### config.mk
export PLATFORM = asap7
export DESIGN_NAME = mem_copy_engine_flat
export DESIGN_NICKNAME = d
export VERILOG_FILES = /design/src/rtl/mem_copy_pkg.sv /design/src/rtl/mem_copy_engine_if.sv /design/src/rtl/mem_copy_addr_ctr.sv /design/src/rtl/mem_copy_engine.sv /design/src/flat_wrapper.sv
export SDC_FILE = /design/constraint.sdc
export NUM_CORES = 1
export LEC_CHECK = 0
export ABC_AREA = 1
export BUFFER_PORTS_ARGS = -buffer_cell BUFx2_ASAP7_75t_R
export CORE_MARGIN = 1
export CORE_UTILIZATION = 51
export CORNER = BC
export CTS_CLUSTER_SIZE = 14
export DETAILED_ROUTE_END_ITERATION = 8
export HOLD_SLACK_MARGIN = 2.0
export MAX_ROUTING_LAYER = M5
export PLACE_DENSITY = 0.86
export SYNTH_ARGS = -nofsm -noshare
export SYNTH_HDL_FRONTEND = slang
export SYNTH_SLANG_ARGS = --single-unit
### constraint.sdc
# times in ps, capacitances in fF
create_clock -name clock -period 210 [get_ports clock]
set_input_delay 10.5 -clock clock [delete_from_list [all_inputs] [get_ports clock]]
set_output_delay 10.5 -clock clock [all_outputs]
set_load 2 [all_outputs]
### src/rtl/mem_copy_pkg.sv
// mem_copy_pkg: shared widths and FSM state encoding for the copy engine.
// Imported by the interface, the address counter and the top module.
package mem_copy_pkg;

  localparam int DEF_DATA_W = 16;
  localparam int DEF_ADDR_W = 16;
  localparam int DEF_LEN_W  = 8;

  typedef enum logic [2:0] {
    IDLE  = 3'd0,
    READ  = 3'd1,
    WAIT  = 3'd2,
    WRITE = 3'd3,
    DONE  = 3'd4
  } state_t;

endpackage

### src/rtl/mem_copy_engine_if.sv
// mem_copy_engine_if: single-port data memory bus.
// master: MemRead/MemWrite/MemIn/WriteData out, MemOut in; slave: mirror.
interface mem_copy_engine_if
  import mem_copy_pkg::*;
#(
  parameter int ADDR_W = DEF_ADDR_W,
  parameter int DATA_W = DEF_DATA_W
);

  logic              MemRead;
  logic              MemWrite;
  logic [ADDR_W-1:0] MemIn;
  logic [DATA_W-1:0] WriteData;
  logic [DATA_W-1:0] MemOut;

  modport master (
    output MemRead,
    output MemWrite,
    output MemIn,
    output WriteData,
    input  MemOut
  );

  modport slave (
    input  MemRead,
    input  MemWrite,
    input  MemIn,
    input  WriteData,
    output MemOut
  );

endinterface

### src/rtl/mem_copy_addr_ctr.sv
// mem_copy_addr_ctr: loadable address incrementer, wraps modulo 2^ADDR_W.
// Ports: clock, reset, load/loadValue, step, value.
module mem_copy_addr_ctr
  import mem_copy_pkg::*;
#(
  parameter int ADDR_W = DEF_ADDR_W
) (
  input  logic              clock,
  input  logic              reset,
  input  logic              load,
  input  logic              step,
  input  logic [ADDR_W-1:0] loadValue,
  output logic [ADDR_W-1:0] value
);

  always_ff @(posedge clock or posedge reset) begin
    if (reset) begin
      value <= '0;
    end else if (load) begin
      value <= loadValue;
    end else if (step) begin
      value <= value + ADDR_W'(1);
    end
  end

endmodule

### src/rtl/mem_copy_engine.sv
// mem_copy_engine: copies length words src_addr.. -> dst_addr.. forward.
// Ports: clock, reset, start/src_addr/dst_addr/length/fill/fill_value,
// busy/done status, mem (master side of the data memory bus).
// Optional fill mode is compiled in with `define MEM_COPY_FILL_EN.
module mem_copy_engine
  import mem_copy_pkg::*;
#(
  parameter int DATA_W = DEF_DATA_W,
  parameter int ADDR_W = DEF_ADDR_W,
  parameter int LEN_W  = DEF_LEN_W
) (
  input  logic              clock,
  input  logic              reset,
  input  logic              start,
  input  logic [ADDR_W-1:0] src_addr,
  input  logic [ADDR_W-1:0] dst_addr,
  input  logic [LEN_W-1:0]  length,
  input  logic              fill,
  input  logic [DATA_W-1:0] fill_value,
  output logic              busy,
  output logic              done,
  mem_copy_engine_if.master mem
);

  state_t state;
  state_t stateNext;

  logic              loadPtrs;
  logic              stepPtrs;
  logic              startFill;
  logic              fillMode;
  logic [ADDR_W-1:0] srcPtr;
  logic [ADDR_W-1:0] dstPtr;
  logic [LEN_W-1:0]  count;
  logic [DATA_W-1:0] data_q;

`ifdef MEM_COPY_FILL_EN
  assign startFill = fill;

  // Remembers whether the running request skips READ/WAIT.
  always_ff @(posedge clock or posedge reset) begin
    if (reset) begin
      fillMode <= 1'b0;
    end else if (loadPtrs) begin
      fillMode <= startFill;
    end
  end
`else
  logic unusedFill;
  assign unusedFill = fill;
  assign startFill  = 1'b0;
  assign fillMode   = 1'b0;
`endif

  mem_copy_addr_ctr #(
    .ADDR_W(ADDR_W)
  ) uSrcCtr (
    .clock     (clock),
    .reset     (reset),
    .load      (loadPtrs),
    .step      (stepPtrs),
    .loadValue (src_addr),
    .value     (srcPtr)
  );

  mem_copy_addr_ctr #(
    .ADDR_W(ADDR_W)
  ) uDstCtr (
    .clock     (clock),
    .reset     (reset),
    .load      (loadPtrs),
    .step      (stepPtrs),
    .loadValue (dst_addr),
    .value     (dstPtr)
  );

  always_ff @(posedge clock or posedge reset) begin
    if (reset) begin
      state <= IDLE;
    end else begin
      state <= stateNext;
    end
  end

  always_comb begin
    stateNext = state;
    loadPtrs  = 1'b0;
    stepPtrs  = 1'b0;
    unique case (state)
      IDLE: begin
        if (start) begin
          if (length == '0) begin
            stateNext = DONE;
          end else begin
            loadPtrs  = 1'b1;
            stateNext = startFill ? WRITE : READ;
          end
        end
      end
      READ:  stateNext = WAIT;
      WAIT:  stateNext = WRITE;
      WRITE: begin
        stepPtrs = 1'b1;
        if (count == LEN_W'(1)) begin
          stateNext = DONE;
        end else if (fillMode) begin
          stateNext = WRITE;
        end else begin
          stateNext = READ;
        end
      end
      DONE:    stateNext = IDLE;
      default: stateNext = IDLE;
    endcase
  end

  always_ff @(posedge clock or posedge reset) begin
    if (reset) begin
      count <= '0;
    end else if (loadPtrs) begin
      count <= length;
    end else if (stepPtrs) begin
      count <= count - LEN_W'(1);
    end
  end

  // Fill word is captured at start; copy data at the end of WAIT.
  always_ff @(posedge clock or posedge reset) begin
    if (reset) begin
      data_q <= '0;
    end else if (loadPtrs && startFill) begin
      data_q <= fill_value;
    end else if (state == WAIT) begin
      data_q <= mem.MemOut;
    end
  end

  // Outputs decode the state and datapath registers only.
  assign busy          = (state == READ) ||
                         (state == WAIT) ||
                         (state == WRITE);
  assign done          = (state == DONE);
  assign mem.MemRead   = (state == READ);
  assign mem.MemWrite  = (state == WRITE);
  assign mem.MemIn     = (state == WRITE) ? dstPtr : srcPtr;
  assign mem.WriteData = data_q;

endmodule

### src/flat_wrapper.sv
// flat-port wrapper written by rule: the top's interface ports become plain ports
module mem_copy_engine_flat import mem_copy_pkg::*;
#(
  parameter int DATA_W = DEF_DATA_W,
  parameter int ADDR_W = DEF_ADDR_W,
  parameter int LEN_W  = DEF_LEN_W
)
  (clock, reset, start, src_addr, dst_addr, length, fill, fill_value, busy, done, mem_MemRead, mem_MemWrite, mem_MemIn, mem_WriteData, mem_MemOut);
  mem_copy_engine_if #(.ADDR_W(ADDR_W), .DATA_W(DATA_W)) mem_i ();
  input  logic clock;
  input  logic reset;
  input  logic start;
  input  logic [ADDR_W-1:0] src_addr;
  input  logic [ADDR_W-1:0] dst_addr;
  input  logic [LEN_W-1:0] length;
  input  logic fill;
  input  logic [DATA_W-1:0] fill_value;
  output logic busy;
  output logic done;
  output wire logic [$bits(mem_i.MemRead)-1:0] mem_MemRead;
  output wire logic [$bits(mem_i.MemWrite)-1:0] mem_MemWrite;
  output wire logic [$bits(mem_i.MemIn)-1:0] mem_MemIn;
  output wire logic [$bits(mem_i.WriteData)-1:0] mem_WriteData;
  input wire logic [$bits(mem_i.MemOut)-1:0] mem_MemOut;
  assign mem_MemRead = mem_i.MemRead;
  assign mem_MemWrite = mem_i.MemWrite;
  assign mem_MemIn = mem_i.MemIn;
  assign mem_WriteData = mem_i.WriteData;
  assign mem_i.MemOut = mem_MemOut;
  mem_copy_engine #(.DATA_W(DATA_W), .ADDR_W(ADDR_W), .LEN_W(LEN_W)) u_core (.clock(clock), .reset(reset), .start(start), .src_addr(src_addr), .dst_addr(dst_addr), .length(length), .fill(fill), .fill_value(fill_value), .busy(busy), .done(done), .mem(mem_i));
endmodule
# Word level (Yosys, flattened, before mapping)

Index checks and enable logic that the tools add are counted.

Register bits after elaboration: 59
Bits of input ports: 76
Output and inout port bits: 36
Logic and storage cells: 34

Add/sub/neg operators: 3
Eq/ne operators: 6
Muxes and demuxes: 15
Reduce and logical (&&, ||, !) cells: 5

Operator list:

| kind                                                | count |
|---|---|
| 2-to-1 mux 16 bit                                   | 5 |
| adder 16 x 1 -> 16 bit, second input constant       | 2 |
| 2-to-1 mux 8 bit                                    | 2 |
| case mux 3 bit (4 select lines)                     | 1 |
| 2-to-1 mux 3 bit                                    | 3 |
| equality test 8 x 1 -> 1 bit, second input constant | 1 |
| logical NOT 8 bit                                   | 1 |
| subtractor 8 x 1 -> 8 bit, second input constant    | 1 |
| equality test 3 x 2 -> 1 bit, second input constant | 2 |
| 2-to-1 mux 1 bit                                    | 4 |
| equality test 3 x 1 -> 1 bit, second input constant | 1 |
| equality test 3 bit, second input constant          | 1 |
| logical NOT 3 bit                                   | 1 |
| logical OR 1 bit                                    | 2 |
| inequality test 2 bit, second input constant        | 1 |
| nonzero test 2 bit                                  | 1 |

# Logic depth before layout (Yosys ltp)

Gate-level depths: netlist (run 1).

Depth after elaboration: 5
Mapped depth: 8
Mapped depth without buffers: 8

# By module

From an unflattened synthesis (run 1), not the netlist that was laid out.

Cells, all modules: 467
Area, all modules: 61.528 um^2

By module, submodules not included:

| module            | instances | cells each | area each (um^2) | sequential area each (um^2) |
|---|---|---|---|---|
| mem_copy_addr_ctr | 2         | 132        | 17.875           | 6.065 |
| mem_copy_engine   | 1         | 203        | 25.777           | 10.235 |

# Worst setup path after synthesis (run 1)

Ideal clock, no wire load.

Kind: register to register
Start point: register u_core.state[0]
End point: register u_core.uDstCtr.value[8]
Setup time: 14.9 ps
Arrival: 174.1 ps
Required time: 195.1 ps
Slack: 21.0 ps
Stages on the path, launching flop included: 8
Buffers on the path: 2
Clock period less this slack: 189.0 ps
Cell sequence: DFFASRHQNx1 -> INVx1 -> AND3x1 -> BUFx6f -> BUFx6f -> AND3x1 -> AOI21x1 -> NAND2x2

Longest elaborated chain between the ends: 3
Elaborated cells between the ends (all ways): 6
Classes of those cells: 1 x eq/ne; 3 x mux; 2 x reduce/logical

Ends and longest elaborated chain:

| element                                                                         | RTL line                | source |
|---|---|---|
| start, declared                                                                 | mem_copy_engine.sv:25   | `state_t state;` |
| start signal, assigned                                                          | mem_copy_engine.sv:81   | `state <= stateNext;` |
| equality test 3 x 2 -> 1 bit / logical NOT 3 bit (equally long branches)        | mem_copy_engine.sv:89   | `unique case (state)` |
| 2-to-1 mux 1 bit                                                                | mem_copy_engine.sv:89   |  |
| nonzero test 2 bit (no source line) / 2-to-1 mux 16 bit (equally long branches) | n/a                     |  |
| end signal, assigned                                                            | mem_copy_addr_ctr.sv:20 | `value <= loadValue;` |
| end signal, assigned                                                            | mem_copy_addr_ctr.sv:22 | `value <= value + ADDR_W'(1);` |
| end, declared                                                                   | mem_copy_addr_ctr.sv:13 | `output logic [ADDR_W-1:0] value` |

Several ways; a longest one is shown, not always the timed one.
A chain may end at the register's enable or synchronous reset.

# Worst setup path after layout (run 1)

Start point: register u_core.state[0]
End point: output mem_MemIn[15]

Longest elaborated chain between the ends: 2

Ends and longest elaborated chain:

| element                      | RTL line               | source |
|---|---|---|
| equality test 3 x 2 -> 1 bit | mem_copy_engine.sv:145 | `assign mem.MemIn = (state == WRITE) ? dstPtr : srcPtr;` |
| 2-to-1 mux 16 bit            | mem_copy_engine.sv:145 |  |
| end, declared                | flat_wrapper.sv:22     | `output wire logic [$bits(mem_i.MemIn)-1:0] mem_MemIn;` |

No other way between the ends.

==> run_summary.xml, run 1 <==
<?xml version="1.0" encoding="UTF-8"?>
<metrics>
  <group name="outcome">
    <metric name="status" unit="">complete, but fails checks</metric>
    <metric name="violations" unit="">setup timing</metric>
  </group>
  <group name="clock_network">
    <metric name="h-tree-depth" unit="">3</metric>
    <metric name="cts_tree" unit="">done</metric>
    <metric name="clk_transition_reported_paths" unit="ps">15</metric>
    <metric name="num_cts_buffers" unit="">9</metric>
    <metric name="cts.sinks" unit="">59</metric>
    <metric name="clockBufferDepth" unit="">2</metric>
    <metric name="clk_root_buffer_cell" unit="">BUFx4</metric>
    <metric name="clkLatencyLatePin" unit="ps">47</metric>
  </group>
  <group name="finish">
    <metric name="n_antenna_cell" unit="">0</metric>
    <metric name="n_fill_cell" unit="">519</metric>
    <metric name="final_core_utilization" unit="%">76.6</metric>
    <metric name="syn_to_final_growth" unit="%">46.4</metric>
    <metric name="fin_nets" unit="">955</metric>
    <metric name="drive_gt1_share" unit="%">44.6</metric>
  </group>
  <group name="worst_setup_path">
    <metric name="rrSetupSlack" unit="ps">-6</metric>
    <metric name="path_buf_inv" unit="">4</metric>
    <metric name="start_kind" unit="">flip-flop</metric>
    <metric name="cpMaxStageDelayCell" unit="">DFFASRHQNx1</metric>
    <metric name="timing.critical_path.to_type" unit="">output port</metric>
    <metric name="critical_path.max_fanout" unit="">6</metric>
    <metric name="worst-endpoint-required" unit="ps">200</metric>
    <metric name="crit_path_frequent_cell" unit="">BUFx3</metric>
    <metric name="cp_data_arrival_time" unit="ps">211</metric>
    <metric name="worst_path_dominant_cell_family" unit="">buffers and inverters</metric>
    <metric name="critical_path.cell_chain" unit="">BUFx3 -&gt; NOR2x2 -&gt; NAND2x2 -&gt; BUFx6f -&gt; BUFx12f -&gt; NOR2x1 -&gt; AO21x1 -&gt; BUFx3</metric>
    <metric name="cpPeakStageDelay" unit="ps">47</metric>
    <metric name="criticalPathCategory" unit="">flip-flop to output port</metric>
  </group>
  <group name="sta">
    <metric name="final.hold.worst_slack" unit="ps">6.09</metric>
    <metric name="final.period_utilization" unit="%">106</metric>
    <metric name="slew_headroom" unit="%">65.6</metric>
    <metric name="timing_worst_slew_pin_value" unit="ps">110</metric>
    <metric name="timing_max_transition_violations_final" unit="">0</metric>
    <metric name="setup_violating_endpoint_count_in_the_final_report" unit="">20</metric>
    <metric name="fin_setup_tns" unit="ps">-128</metric>
    <metric name="fin_hold_viols" unit="">0</metric>
    <metric name="achievable-frequency" unit="MHz">4510</metric>
    <metric name="rsz0062_at_grt" unit="">yes</metric>
    <metric name="finClkSkew" unit="ps">3.15</metric>
    <metric name="post_layout_minimum_cycle_time" unit="ps">222</metric>
    <metric name="postLayoutSetupSlackWorst" unit="ps">-12.0</metric>
  </group>
  <group name="routing">
    <metric name="via_count" unit="">6041</metric>
    <metric name="drtIter0Drc" unit="">135</metric>
    <metric name="wire_per_inst" unit="µm">1.86</metric>
    <metric name="total_wirelength_of_the_detailed_routed_design" unit="µm">1790</metric>
    <metric name="drcViolationCount" unit="">0</metric>
    <metric name="firstDrtPassIters" unit="">3</metric>
    <metric name="postRouteAntennaNets" unit="">0</metric>
    <metric name="wl_m4" unit="µm">180</metric>
    <metric name="drt-m2-wl" unit="µm">569</metric>
    <metric name="m3_routed_wl" unit="µm">952</metric>
    <metric name="vias_per_std_cell" unit="">6.27</metric>
  </group>
  <group name="floorplanning">
    <metric name="design.die.area" unit="µm²">178</metric>
    <metric name="die_height" unit="µm">13.3</metric>
    <metric name="num_rows" unit="">41</metric>
    <metric name="initial_core_util" unit="%">52.4</metric>
    <metric name="ioPinCount" unit="">112</metric>
    <metric name="area_of_the_placeable_core" unit="µm²">125</metric>
    <metric name="die_w" unit="µm">13.3</metric>
  </group>
  <group name="logic_synthesis">
    <metric name="synth-warning-count" unit="">1</metric>
    <metric name="post_synth_num_cell_types" unit="">33</metric>
    <metric name="synth_cells" unit="">518</metric>
    <metric name="post_synth_instance_area" unit="µm²">65.4</metric>
    <metric name="yosys.area_share.simple" unit="%">34.0</metric>
    <metric name="synth_flop_cell" unit="">DFFASRHQNx1</metric>
    <metric name="synth_comb_area_leader" unit="">simple AND/OR/NAND/NOR gates</metric>
    <metric name="synth_seq_cells" unit="">59</metric>
    <metric name="synth-seq-area-share" unit="%">34.2</metric>
    <metric name="synth_compound_area_share" unit="%">20.0</metric>
    <metric name="synthArstFlopShare" unit="%">100</metric>
    <metric name="post_synthesis_xor_xnor_area_fraction" unit="%">2.96</metric>
    <metric name="yosys.area_share.adder" unit="%">0</metric>
    <metric name="syn_avg_cell_area" unit="µm²">0.126</metric>
  </group>
  <group name="placement">
    <metric name="io_buffer_count" unit="">94</metric>
    <metric name="place.gp.congestion" unit="">0.622</metric>
    <metric name="detailed_place_hpwl" unit="µm">1060</metric>
  </group>
  <group name="pwr">
    <metric name="total_power" unit="mW">4.01</metric>
    <metric name="worst_ir_drop_vdd" unit="µV">23400</metric>
    <metric name="power.static_leakage" unit="nW">52.6</metric>
    <metric name="power_density" unit="mW/mm²">41800</metric>
  </group>
  <group name="global_routing">
    <metric name="grt_use_total" unit="%">15.0</metric>
    <metric name="globalRoute.totalOverflow" unit="">0</metric>
    <metric name="grt_start_max_net_pins" unit="">44</metric>
    <metric name="first_pass_grt_wire_length" unit="µm">2630</metric>
    <metric name="vias_in_the_first_global_route" unit="">5575</metric>
  </group>
  <group name="run">
    <metric name="max_cap_violations" unit="">0</metric>
  </group>
  <group name="worst_hold_path">
    <metric name="class_of_the_tightest_hold_or_removal_check" unit="">input pin to flip-flop</metric>
  </group>
</metrics>
==> cells in the final DEF (no fill, tap or decap), drive strengths merged <==
cell type and n:
BUF 326, NOR2 111, INV 75, NAND2 69
DFFASRHQN 59, TIEHI 59, AO21 41, AOI21 40
OAI21 21, AND2 11, NOR3 11, AND3 11
OA21 10, XOR2 10, NAND3 8, OR2 4
AOI22 4, OAI22 4, OR4 2, AND4 2
XNOR2 2, OR3 1, AOI211 1
==> layout make-up <==
type	count	area, µm²	area share, %
Sequential cell	59	22.4	23.4
Timing Repair Buffer	314	25.5	26.6
Clock inverter	2	0.146	0.152
Inverter	73	3.25	3.40
Tie cell	59	2.58	2.70
Multi-Input combinational cell	363	38.2	39.9
Tap cell	82	2.39	2.50
Clock buffer	12	1.34	1.40
==> routing by layer <==
| layer | GRT usage (%) | share of wire [%] |
|---|---|---|
| M3 | 25.0 | 53 |
| M2 | 23.9 | 32 |
| M4 | 2.37 | 10 |
| M7 | - | 0 |
| M5 | 4.71 | 4.9 |
| M6 | - | 0 |
==> logic make-up after synthesis <==
family | Yosys count
xor gates and xnor gates | 12
and+or+nand+nor | 230
other | 1
buffers and inverters | 95
AOI/OAI and AO/OA | 121
DFF | 59
==> worst reg2reg max path, delay by kind of cell, from the launching register on <==
kind | cells | stage delay (ps)
DFF | 1 | 50
buffers and inverters | 4 | 74
AOI/OAI and AO/OA | 3 | 46
and+or+nand+nor | 2 | 31
==> through the flow <==
stage	cell area [µm²]	cells	setup WS (ps)
4_1_cts	91.7	929	-10.0
6_report	95.7	964	-12.0
3_3_place_gp	77.3	755	2.55
2_1_floorplan	67.9	576	21.0
3_5_place_dp	77.3	755	-1.88
5_1_grt	95.7	964	-19.9
==> synth_stat cells (2+ instances only) <==
cell,n,area [µm²]
AND2x2,11,0.962
AND3x1,11,0.962
AND4x1,2,0.204
AO21x1,41,3.59
AOI21x1,40,4.67
AOI22x1,4,0.583
BUFx2,4,0.292
BUFx3,8,0.700
BUFx6f,8,1.17
DFFASRHQNx1,59,22.4
INVx1,71,3.11
NAND2x1,66,5.77
NAND2x2,3,0.437
NAND3x1,7,1.12
NOR2x1,105,9.19
NOR2x2,6,0.875
NOR3x1,11,1.76
OA21x2,10,1.02
OAI21x1,21,2.45
OAI22x1,4,0.583
OR2x2,4,0.350
OR4x1,2,0.204
XNOR2x2,2,0.321
XOR2x2,9,1.44
==> state kept, by name, summed over array words and instances, names as in the netlist <==
register	flops
u_core.state	3
u_core.count	8
u_core.uSrcCtr.value	16
u_core.uDstCtr.value	16
u_core.mem.WriteData	16
==> path summary, 6_finish.rpt <==
kind,depth (start not counted),startpoint,to
min reg2reg,1,u_core.count[1],u_core.count[1]
max,8,u_core.state[0],mem_MemIn[15]
min in group asynchronous,4,reset,u_core.mem.WriteData[10]
max reg2reg,9,u_core.state[2],u_core.uSrcCtr.value[13]
min,5,length[4],u_core.count[4]
max in group asynchronous,5,reset,u_core.uSrcCtr.value[14]
==> report_power, final <==
part | switching, mW | internal (mW) | total (mW) | leakage [nW]
Combinational | 1.39 | 1.32 | 2.71 | 44.5
Sequential | 0.257 | 0.730 | 0.987 | 6.90
Clock | 0.158 | 0.155 | 0.313 | 1.13
==> timing repair <==
| action | CTS | global route |
|---|---|---|
| hold buffers | 148 | 0 |
| setup buffers | 10 | 32 |
| pin swaps | 1 | 10 |
| setup endpoints to repair | 18 | 38 |
| gates cloned | 2 | 3 |
| endpoints found under the hold margin | 74 | 0 |
| gates resized for setup | 28 | 22 |
No activity file was read; power rests on OpenSTA's default activity.
==> run 2, diff against run 1 <==
--- a/config.mk
+++ b/config.mk
@@ -15,6 +15,7 @@
 export HOLD_SLACK_MARGIN = 2.0
 export MAX_ROUTING_LAYER = M5
 export PLACE_DENSITY = 0.86
+export SLEW_MARGIN = 20
 export SYNTH_ARGS = -nofsm -noshare
 export SYNTH_HDL_FRONTEND = slang
 export SYNTH_SLANG_ARGS = --single-unit
==> constraint.sdc (replaced) <==
# times in ps, capacitances in fF
create_clock -name clock -period 250 [get_ports clock]
set_input_delay 12.5 -clock clock [delete_from_list [all_inputs] [get_ports clock]]
set_output_delay 12.5 -clock clock [all_outputs]
set_load 2 [all_outputs]
==> run 2 against run 1 <==
The run ends with hold timing unresolved. Cell count shrank 5.8%. Wire length shrank 14%. Total power shrank 25%. Combinational power shrank 30%. Via count shrank 7.3%. Sequential power shrank 16%. Worst hold slack lost 7.7 ps. Register-to-register slack gained 30 ps.
==> run_summary.xml, run 2 (same netlist as run 1, synthesis figures left out) <==
<?xml version="1.0" encoding="UTF-8"?>
<metrics>
  <group name="outcome">
    <metric name="status" unit="">complete, but fails checks</metric>
    <metric name="violations" unit="">hold timing</metric>
  </group>
  <group name="global_routing">
    <metric name="first_pass_grt_wire_length" unit="µm">2550</metric>
    <metric name="globalRoute.totalOverflow" unit="">0</metric>
    <metric name="grt_use_total" unit="%">14.3</metric>
    <metric name="gr-usage-m2" unit="%">22.3</metric>
    <metric name="use_m3" unit="%">24.8</metric>
    <metric name="globalRoute.busiestLayer" unit="">M3</metric>
    <metric name="vias_in_the_first_global_route" unit="">5508</metric>
    <metric name="grt_start_max_net_pins" unit="">60</metric>
    <metric name="grt_use_m4" unit="%">2.53</metric>
  </group>
  <group name="pwr">
    <metric name="worst_ir_drop_vdd" unit="µV">19700</metric>
    <metric name="power.static_leakage" unit="nW">45.0</metric>
    <metric name="power_density" unit="mW/mm²">34100</metric>
    <metric name="total_power" unit="mW">3.02</metric>
  </group>
  <group name="clock_network">
    <metric name="cts_tree" unit="">done</metric>
    <metric name="h-tree-depth" unit="">3</metric>
    <metric name="clockBufferDepth" unit="">2</metric>
    <metric name="num_cts_buffers" unit="">9</metric>
    <metric name="cts.sinks" unit="">59</metric>
    <metric name="clkLatencyLatePin" unit="ps">47</metric>
    <metric name="clk_root_buffer_cell" unit="">BUFx4</metric>
    <metric name="clk_transition_reported_paths" unit="ps">19</metric>
  </group>
  <group name="worst_setup_path">
    <metric name="worst-endpoint-required" unit="ps">238</metric>
    <metric name="ff2ff_path_depth" unit="">9</metric>
    <metric name="critical_path.cell_chain" unit="">INVx3 -&gt; NOR2x2 -&gt; NAND2x2 -&gt; BUFx3 -&gt; NOR2x1 -&gt; AO21x1 -&gt; BUFx2</metric>
    <metric name="critical_path.max_fanout" unit="">14</metric>
    <metric name="worst_path_dominant_cell_family" unit="">buffers and inverters</metric>
    <metric name="path_buf_inv" unit="">3</metric>
    <metric name="cpPeakStageDelay" unit="ps">50</metric>
    <metric name="start_kind" unit="">flip-flop</metric>
    <metric name="timing.critical_path.to_type" unit="">output port</metric>
    <metric name="cp_data_arrival_time" unit="ps">229</metric>
    <metric name="criticalPathCategory" unit="">flip-flop to output port</metric>
    <metric name="cpMaxStageDelayCell" unit="">DFFASRHQNx1</metric>
    <metric name="path_depth" unit="">7</metric>
  </group>
  <group name="finish">
    <metric name="syn_to_final_growth" unit="%">35.4</metric>
    <metric name="n_antenna_cell" unit="">0</metric>
    <metric name="drive_gt1_share" unit="%">38.9</metric>
    <metric name="post_layout_nonfiller_instances" unit="">908</metric>
    <metric name="most_common_cell_after_layout_fill_and_taps_aside" unit="">BUFx2</metric>
    <metric name="final_core_utilization" unit="%">70.9</metric>
    <metric name="final_design_area_no_fill" unit="µm²">88.6</metric>
    <metric name="fin_nets" unit="">897</metric>
    <metric name="layout_common_cells" unit="">BUFx2 (241), NOR2x1 (105), INVx1 (71), NAND2x1 (65)</metric>
  </group>
  <group name="routing">
    <metric name="drtIter0Drc" unit="">70</metric>
    <metric name="vias_per_std_cell" unit="">6.16</metric>
    <metric name="total_wirelength_of_the_detailed_routed_design" unit="µm">1550</metric>
    <metric name="wire_per_inst" unit="µm">1.70</metric>
    <metric name="drcViolationCount" unit="">0</metric>
    <metric name="postRouteAntennaNets" unit="">0</metric>
    <metric name="firstDrtPassIters" unit="">2</metric>
    <metric name="via_count" unit="">5597</metric>
  </group>
  <group name="sta">
    <metric name="slew_headroom" unit="%">52.8</metric>
    <metric name="finClkSkew" unit="ps">3.46</metric>
    <metric name="timing_worst_slew_pin_value" unit="ps">151</metric>
    <metric name="postLayoutSetupSlackWorst" unit="ps">8.44</metric>
    <metric name="final.period_utilization" unit="%">96.6</metric>
    <metric name="rsz0062_at_grt" unit="">no</metric>
    <metric name="fin_hold_viols" unit="">10</metric>
    <metric name="fin_setup_tns" unit="ps">0</metric>
    <metric name="setup_violating_endpoint_count_in_the_final_report" unit="">0</metric>
    <metric name="post_layout_minimum_cycle_time" unit="ps">242</metric>
    <metric name="final.hold.worst_slack" unit="ps">-1.58</metric>
    <metric name="achievable-frequency" unit="MHz">4140</metric>
    <metric name="timing_max_transition_violations_final" unit="">0</metric>
  </group>
  <group name="worst_hold_path">
    <metric name="class_of_the_tightest_hold_or_removal_check" unit="">input pin to async pin</metric>
  </group>
  <group name="floorplanning">
    <metric name="area_of_the_placeable_core" unit="µm²">125</metric>
    <metric name="design.die.area" unit="µm²">178</metric>
    <metric name="die_height" unit="µm">13.3</metric>
    <metric name="ioPinCount" unit="">112</metric>
    <metric name="initial_core_util" unit="%">52.4</metric>
    <metric name="num_rows" unit="">41</metric>
    <metric name="die_w" unit="µm">13.3</metric>
  </group>
  <group name="placement">
    <metric name="placement.setup.worst_slack" unit="ps">30.8</metric>
    <metric name="post-place-cells" unit="">744</metric>
    <metric name="place.gp.congestion" unit="">0.626</metric>
    <metric name="detailed_place_hpwl" unit="µm">1040</metric>
    <metric name="io_buffer_count" unit="">94</metric>
    <metric name="placed_area" unit="µm²">76.0</metric>
  </group>
  <group name="run">
    <metric name="max_cap_violations" unit="">0</metric>
  </group>
</metrics>
[run 2: changes by cell type in the layout (fill, tap and decap cells not counted), sizes merged]
cell	delta
INV	+4
BUF	-60
[run 2: what timing repair did]
| action | CTS | global route |
|---|---|---|
| setup endpoints to repair | 10 | 0 |
| setup buffers | 1 | 0 |
| hold buffers | 145 | 2 |
| gates resized for setup | 1 | 0 |
| hold endpoints to repair | 58 | 2 |
[run 2: layout make-up]
class                           instances  area, µm²
Tap cell                               82       2.39
Clock inverter                          6      0.569
Timing Repair Buffer                  256       19.0
Fill cell                             578       36.4
Inverter                               73       3.24
Clock buffer                           10       1.15
Tie cell                               59       2.58
Multi-Input combinational cell        363       37.3
Sequential cell                        59       22.4
[run 2: final timing paths]
kind                                                  to             from  slack, ps
worst max-delay path                       mem_MemIn[11]  u_core.state[2]          8
worst min-delay path            u_core.mem.WriteData[10]            reset         -2
worst max register to register           u_core.count[7]  u_core.state[0]         24
worst min register to register           u_core.count[1]  u_core.count[1]         46
max in group asynchronous                u_core.count[5]            reset        210
min in group clock              u_core.uSrcCtr.value[14]     src_addr[14]          5
[run 2: where the power goes]
part	switching, mW	leakage, nW	internal, mW	total [mW]
Sequential	0.218	6.90	0.612	0.830
Clock	0.161	1.35	0.130	0.291
Combinational	1.05	36.8	0.856	1.90
[run 2: tightest hold or removal path, stage by stage]
cell and delay, ps:
BUFx2 10, INVx1 5, BUFx3 48
[run 2: layer usage]
metal | vias to the layer above | wire length [µm]
M7 | - | 0
M4 | 95 | 120
M3 | 364 | 836
M2 | 2964 | 515
M1 | 2174 | -
M6 | 0 | 0
M5 | 0 | 73
==> run 3, diff against run 2 <==
--- a/config.mk
+++ b/config.mk
@@ -7,7 +7,6 @@
 export LEC_CHECK = 0
 export ABC_AREA = 1
 export BUFFER_PORTS_ARGS = -buffer_cell BUFx2_ASAP7_75t_R
-export CORE_MARGIN = 1
 export CORE_UTILIZATION = 51
 export CORNER = BC
 export CTS_CLUSTER_SIZE = 14
@@ -18,4 +17,6 @@
 export SLEW_MARGIN = 20
 export SYNTH_ARGS = -nofsm -noshare
 export SYNTH_HDL_FRONTEND = slang
+export SYNTH_HIERARCHICAL = 1
+export SYNTH_MINIMUM_KEEP_SIZE = 0
 export SYNTH_SLANG_ARGS = --single-unit
==> run 3 against run 2 <==
The run now ends clean. Cell area fell by 5.1%. Combinational power fell by 12%. Sequential share of layout area rose by 1.4 points. Clock power rose by 3%. Worst hold slack improved by 4.5 ps. Setup slack improved by 5.0 ps. Critical path depth fell by 2. Synthesized area fell by 5.9%. Wire length fell by 8.2%. Sequential power fell by 4.5%. Critical endpoint is now mem_MemIn[5].
==> run_summary.xml, run 3 <==
<?xml version="1.0" encoding="UTF-8"?>
<metrics>
  <group name="outcome">
    <metric name="status" unit="">finished, final reports clean</metric>
  </group>
  <group name="logic_synthesis">
    <metric name="synth_cells" unit="">467</metric>
    <metric name="synth-seq-area-share" unit="%">36.4</metric>
    <metric name="syn_avg_cell_area" unit="µm²">0.132</metric>
    <metric name="synth_flop_cell" unit="">DFFASRHQNx1</metric>
    <metric name="synth_most_common_cell" unit="">INVx1</metric>
    <metric name="synthArstFlopShare" unit="%">100</metric>
    <metric name="post_synth_instance_area" unit="µm²">61.5</metric>
    <metric name="synth.top_cell.area_share" unit="%">36.4</metric>
    <metric name="post_synth_num_cell_types" unit="">35</metric>
    <metric name="synth-warning-count" unit="">35</metric>
    <metric name="synth_top_cells_by_count" unit="">INVx1 (63), DFFASRHQNx1 (59), NOR2x1 (51)</metric>
    <metric name="synth_area_leaders" unit="">DFFASRHQNx1 (36%), NOR2x1 (7.3%), AO21x1 (6.7%)</metric>
    <metric name="synth_seq_cells" unit="">59</metric>
    <metric name="synth_top_area_cell" unit="">DFFASRHQNx1</metric>
  </group>
  <group name="pwr">
    <metric name="worst_ir_drop_vdd" unit="µV">15100</metric>
    <metric name="power.static_leakage" unit="nW">41.7</metric>
    <metric name="power.share.clock" unit="%">10.8</metric>
    <metric name="power_density" unit="mW/mm²">33100</metric>
    <metric name="power_switching" unit="mW">1.25</metric>
    <metric name="seqPwrFrac" unit="%">28.5</metric>
    <metric name="switching_share" unit="%">45.1</metric>
    <metric name="pwr-share-comb" unit="%">60.6</metric>
    <metric name="internal_power" unit="mW">1.52</metric>
  </group>
  <group name="routing">
    <metric name="drcViolationCount" unit="">0</metric>
    <metric name="total_wirelength_of_the_detailed_routed_design" unit="µm">1420</metric>
    <metric name="via_count" unit="">5149</metric>
    <metric name="m3_routed_wl" unit="µm">733</metric>
    <metric name="wl_m4" unit="µm">145</metric>
    <metric name="firstDrtPassIters" unit="">3</metric>
    <metric name="wire_per_inst" unit="µm">1.69</metric>
    <metric name="drtIter0Drc" unit="">113</metric>
    <metric name="postRouteAntennaNets" unit="">0</metric>
    <metric name="drt-m2-wl" unit="µm">488</metric>
    <metric name="vias_per_std_cell" unit="">6.13</metric>
  </group>
  <group name="worst_setup_path">
    <metric name="critical_path.max_fanout" unit="">21</metric>
    <metric name="worst_path_dominant_cell_family" unit="">buffers and inverters</metric>
    <metric name="ff2ff_path_depth" unit="">8</metric>
    <metric name="criticalPathCategory" unit="">flip-flop to output port</metric>
    <metric name="rrSetupSlack" unit="ps">18</metric>
    <metric name="cpPeakStageDelay" unit="ps">61</metric>
    <metric name="cpMaxStageDelayCell" unit="">DFFASRHQNx1</metric>
    <metric name="critical_path.cell_chain" unit="">INVx3 -&gt; NAND2x2 -&gt; BUFx3 -&gt; AO21x1 -&gt; BUFx2</metric>
    <metric name="worst-endpoint-required" unit="ps">238</metric>
    <metric name="start_kind" unit="">flip-flop</metric>
    <metric name="path_buf_inv" unit="">3</metric>
    <metric name="timing.critical_path.to_type" unit="">output port</metric>
    <metric name="cp_data_arrival_time" unit="ps">224</metric>
    <metric name="regToRegStartpoint" unit="">u_core/state[1]</metric>
    <metric name="r2r_end" unit="">u_core/uDstCtr/value[10]</metric>
  </group>
  <group name="sta">
    <metric name="rsz0062_at_grt" unit="">no</metric>
    <metric name="setup_violating_endpoint_count_in_the_final_report" unit="">0</metric>
    <metric name="timing_max_transition_violations_final" unit="">0</metric>
    <metric name="fin_setup_tns" unit="ps">0</metric>
    <metric name="achievable-frequency" unit="MHz">4230</metric>
    <metric name="slew_headroom" unit="%">47.0</metric>
    <metric name="timing_worst_slew_pin_value" unit="ps">170</metric>
    <metric name="final.period_utilization" unit="%">94.6</metric>
    <metric name="finClkSkew" unit="ps">2.88</metric>
    <metric name="fin_hold_viols" unit="">0</metric>
    <metric name="post_layout_minimum_cycle_time" unit="ps">237</metric>
  </group>
  <group name="placement">
    <metric name="place.gp.congestion" unit="">0.602</metric>
    <metric name="io_buffer_count" unit="">94</metric>
    <metric name="placed_area" unit="µm²">72.5</metric>
    <metric name="detailed_place_hpwl" unit="µm">1010</metric>
  </group>
  <group name="finish">
    <metric name="drive_gt1_share" unit="%">42.6</metric>
    <metric name="n_antenna_cell" unit="">0</metric>
    <metric name="final_design_area_no_fill" unit="µm²">84.0</metric>
    <metric name="most_common_cell_after_layout_fill_and_taps_aside" unit="">BUFx2</metric>
    <metric name="final_core_utilization" unit="%">71.3</metric>
    <metric name="layout_common_cells" unit="">BUFx2 (228), INVx1 (63), DFFASRHQNx1 (59), TIEHIx1 (59), NOR2x1 (51)</metric>
    <metric name="fin_nets" unit="">831</metric>
    <metric name="syn_to_final_growth" unit="%">36.6</metric>
  </group>
  <group name="floorplanning">
    <metric name="ioPinCount" unit="">112</metric>
    <metric name="num_rows" unit="">40</metric>
    <metric name="die_w" unit="µm">13.0</metric>
    <metric name="design.die.area" unit="µm²">169</metric>
    <metric name="area_of_the_placeable_core" unit="µm²">118</metric>
    <metric name="die_height" unit="µm">13.0</metric>
    <metric name="initial_core_util" unit="%">52.2</metric>
  </group>
  <group name="clock_network">
    <metric name="cts_tree" unit="">done</metric>
    <metric name="post_cts_hold_buffer_count" unit="">121</metric>
    <metric name="clk_transition_reported_paths" unit="ps">17</metric>
    <metric name="cts.sinks" unit="">59</metric>
    <metric name="h-tree-depth" unit="">3</metric>
    <metric name="post-cts-setup-buffer-count" unit="">0</metric>
    <metric name="clockBufferDepth" unit="">2</metric>
    <metric name="clk_root_buffer_cell" unit="">BUFx4</metric>
    <metric name="clkLatencyLatePin" unit="ps">46</metric>
    <metric name="cts-resized-gates" unit="">0</metric>
    <metric name="num_cts_buffers" unit="">9</metric>
  </group>
  <group name="worst_hold_path">
    <metric name="worst_hold_path.num_cells" unit="">5</metric>
    <metric name="hold_path_startpoint" unit="">src_addr[13]</metric>
    <metric name="class_of_the_tightest_hold_or_removal_check" unit="">input pin to flip-flop</metric>
    <metric name="min_delay_worst_endpoint" unit="">u_core/uSrcCtr/value[13]</metric>
  </group>
  <group name="global_routing">
    <metric name="vias_in_the_first_global_route" unit="">5022</metric>
    <metric name="globalRoute.totalOverflow" unit="">0</metric>
    <metric name="first_pass_grt_wire_length" unit="µm">2330</metric>
    <metric name="grt_use_total" unit="%">14.0</metric>
    <metric name="grt_start_max_net_pins" unit="">28</metric>
  </group>
  <group name="run">
    <metric name="max_cap_violations" unit="">0</metric>
  </group>
</metrics>
-- run 3: layout make-up --
| class | instances | area, µm² |
|---|---|---|
| clock inverters | 3 | 0.233 |
| tie cells | 59 | 2.58 |
| inverters | 77 | 3.63 |
| well taps | 80 | 2.33 |
| clock buffers | 13 | 1.57 |
| fillers | 578 | 33.8 |
| flip-flops and latches | 59 | 22.4 |
| multi-input cells | 312 | 33.9 |
| repair buffers | 237 | 17.4 |
-- run 3: cells by family after synthesis --
family,synth area share (%)
other cells,0.213
compound gates,25.0
simple gates,26.1
buf+inv,8.36
xor+xnor,3.96
flops,36.4
-- run 3: layer usage --
metal	track usage, %	part of all wire [%]
M2	23.1	34
M4	3.54	10
M6	-	0
M3	22.6	52
M7	-	0
M5	3.09	3.7
-- run 3: how the worst max path moves through the flow --
stage / start / depth (start not counted) / to
after detailed placement: u_core/state[1] / 8 / u_core/uDstCtr/value[10]
after floorplan: u_core/state[0] / 8 / u_core/uDstCtr/value[6]
after CTS: u_core/state[1] / 5 / mem_MemIn[0]
after global routing: u_core/state[1] / 5 / mem_MemIn[1]
final: u_core/state[1] / 5 / mem_MemIn[5]
after global placement: u_core/state[1] / 8 / u_core/uDstCtr/value[10]
-- run 3: tightest hold or removal path, delay by kind of cell --
family | cells | cell delay, ps
buf+inv | 3 | 35
compound gates | 2 | 13
-- run 3: power by group through the flow --
stage | Clock, mW | Combinational, mW | Sequential, mW
2_1_floorplan | 0 | 1.30 | 0.780
3_3_place_gp | 0 | 1.52 | 0.794
3_5_place_dp | 0 | 1.54 | 0.799
4_1_cts | 0.302 | 1.67 | 0.792
5_1_grt | 0.314 | 1.76 | 0.805
6_report | 0.301 | 1.68 | 0.793
-- run 3: stage by stage --
step	hold WS (ps)	cells	power, mW	setup slack [ps]
3_5_place_dp	27.4	691	2.34	20.8
2_1_floorplan	12.0	523	2.08	20.9
4_1_cts	2.05	828	2.76	15.7
6_report	2.93	840	2.78	13.5
3_3_place_gp	27.3	691	2.32	24.7
5_1_grt	2.06	840	2.88	6.01
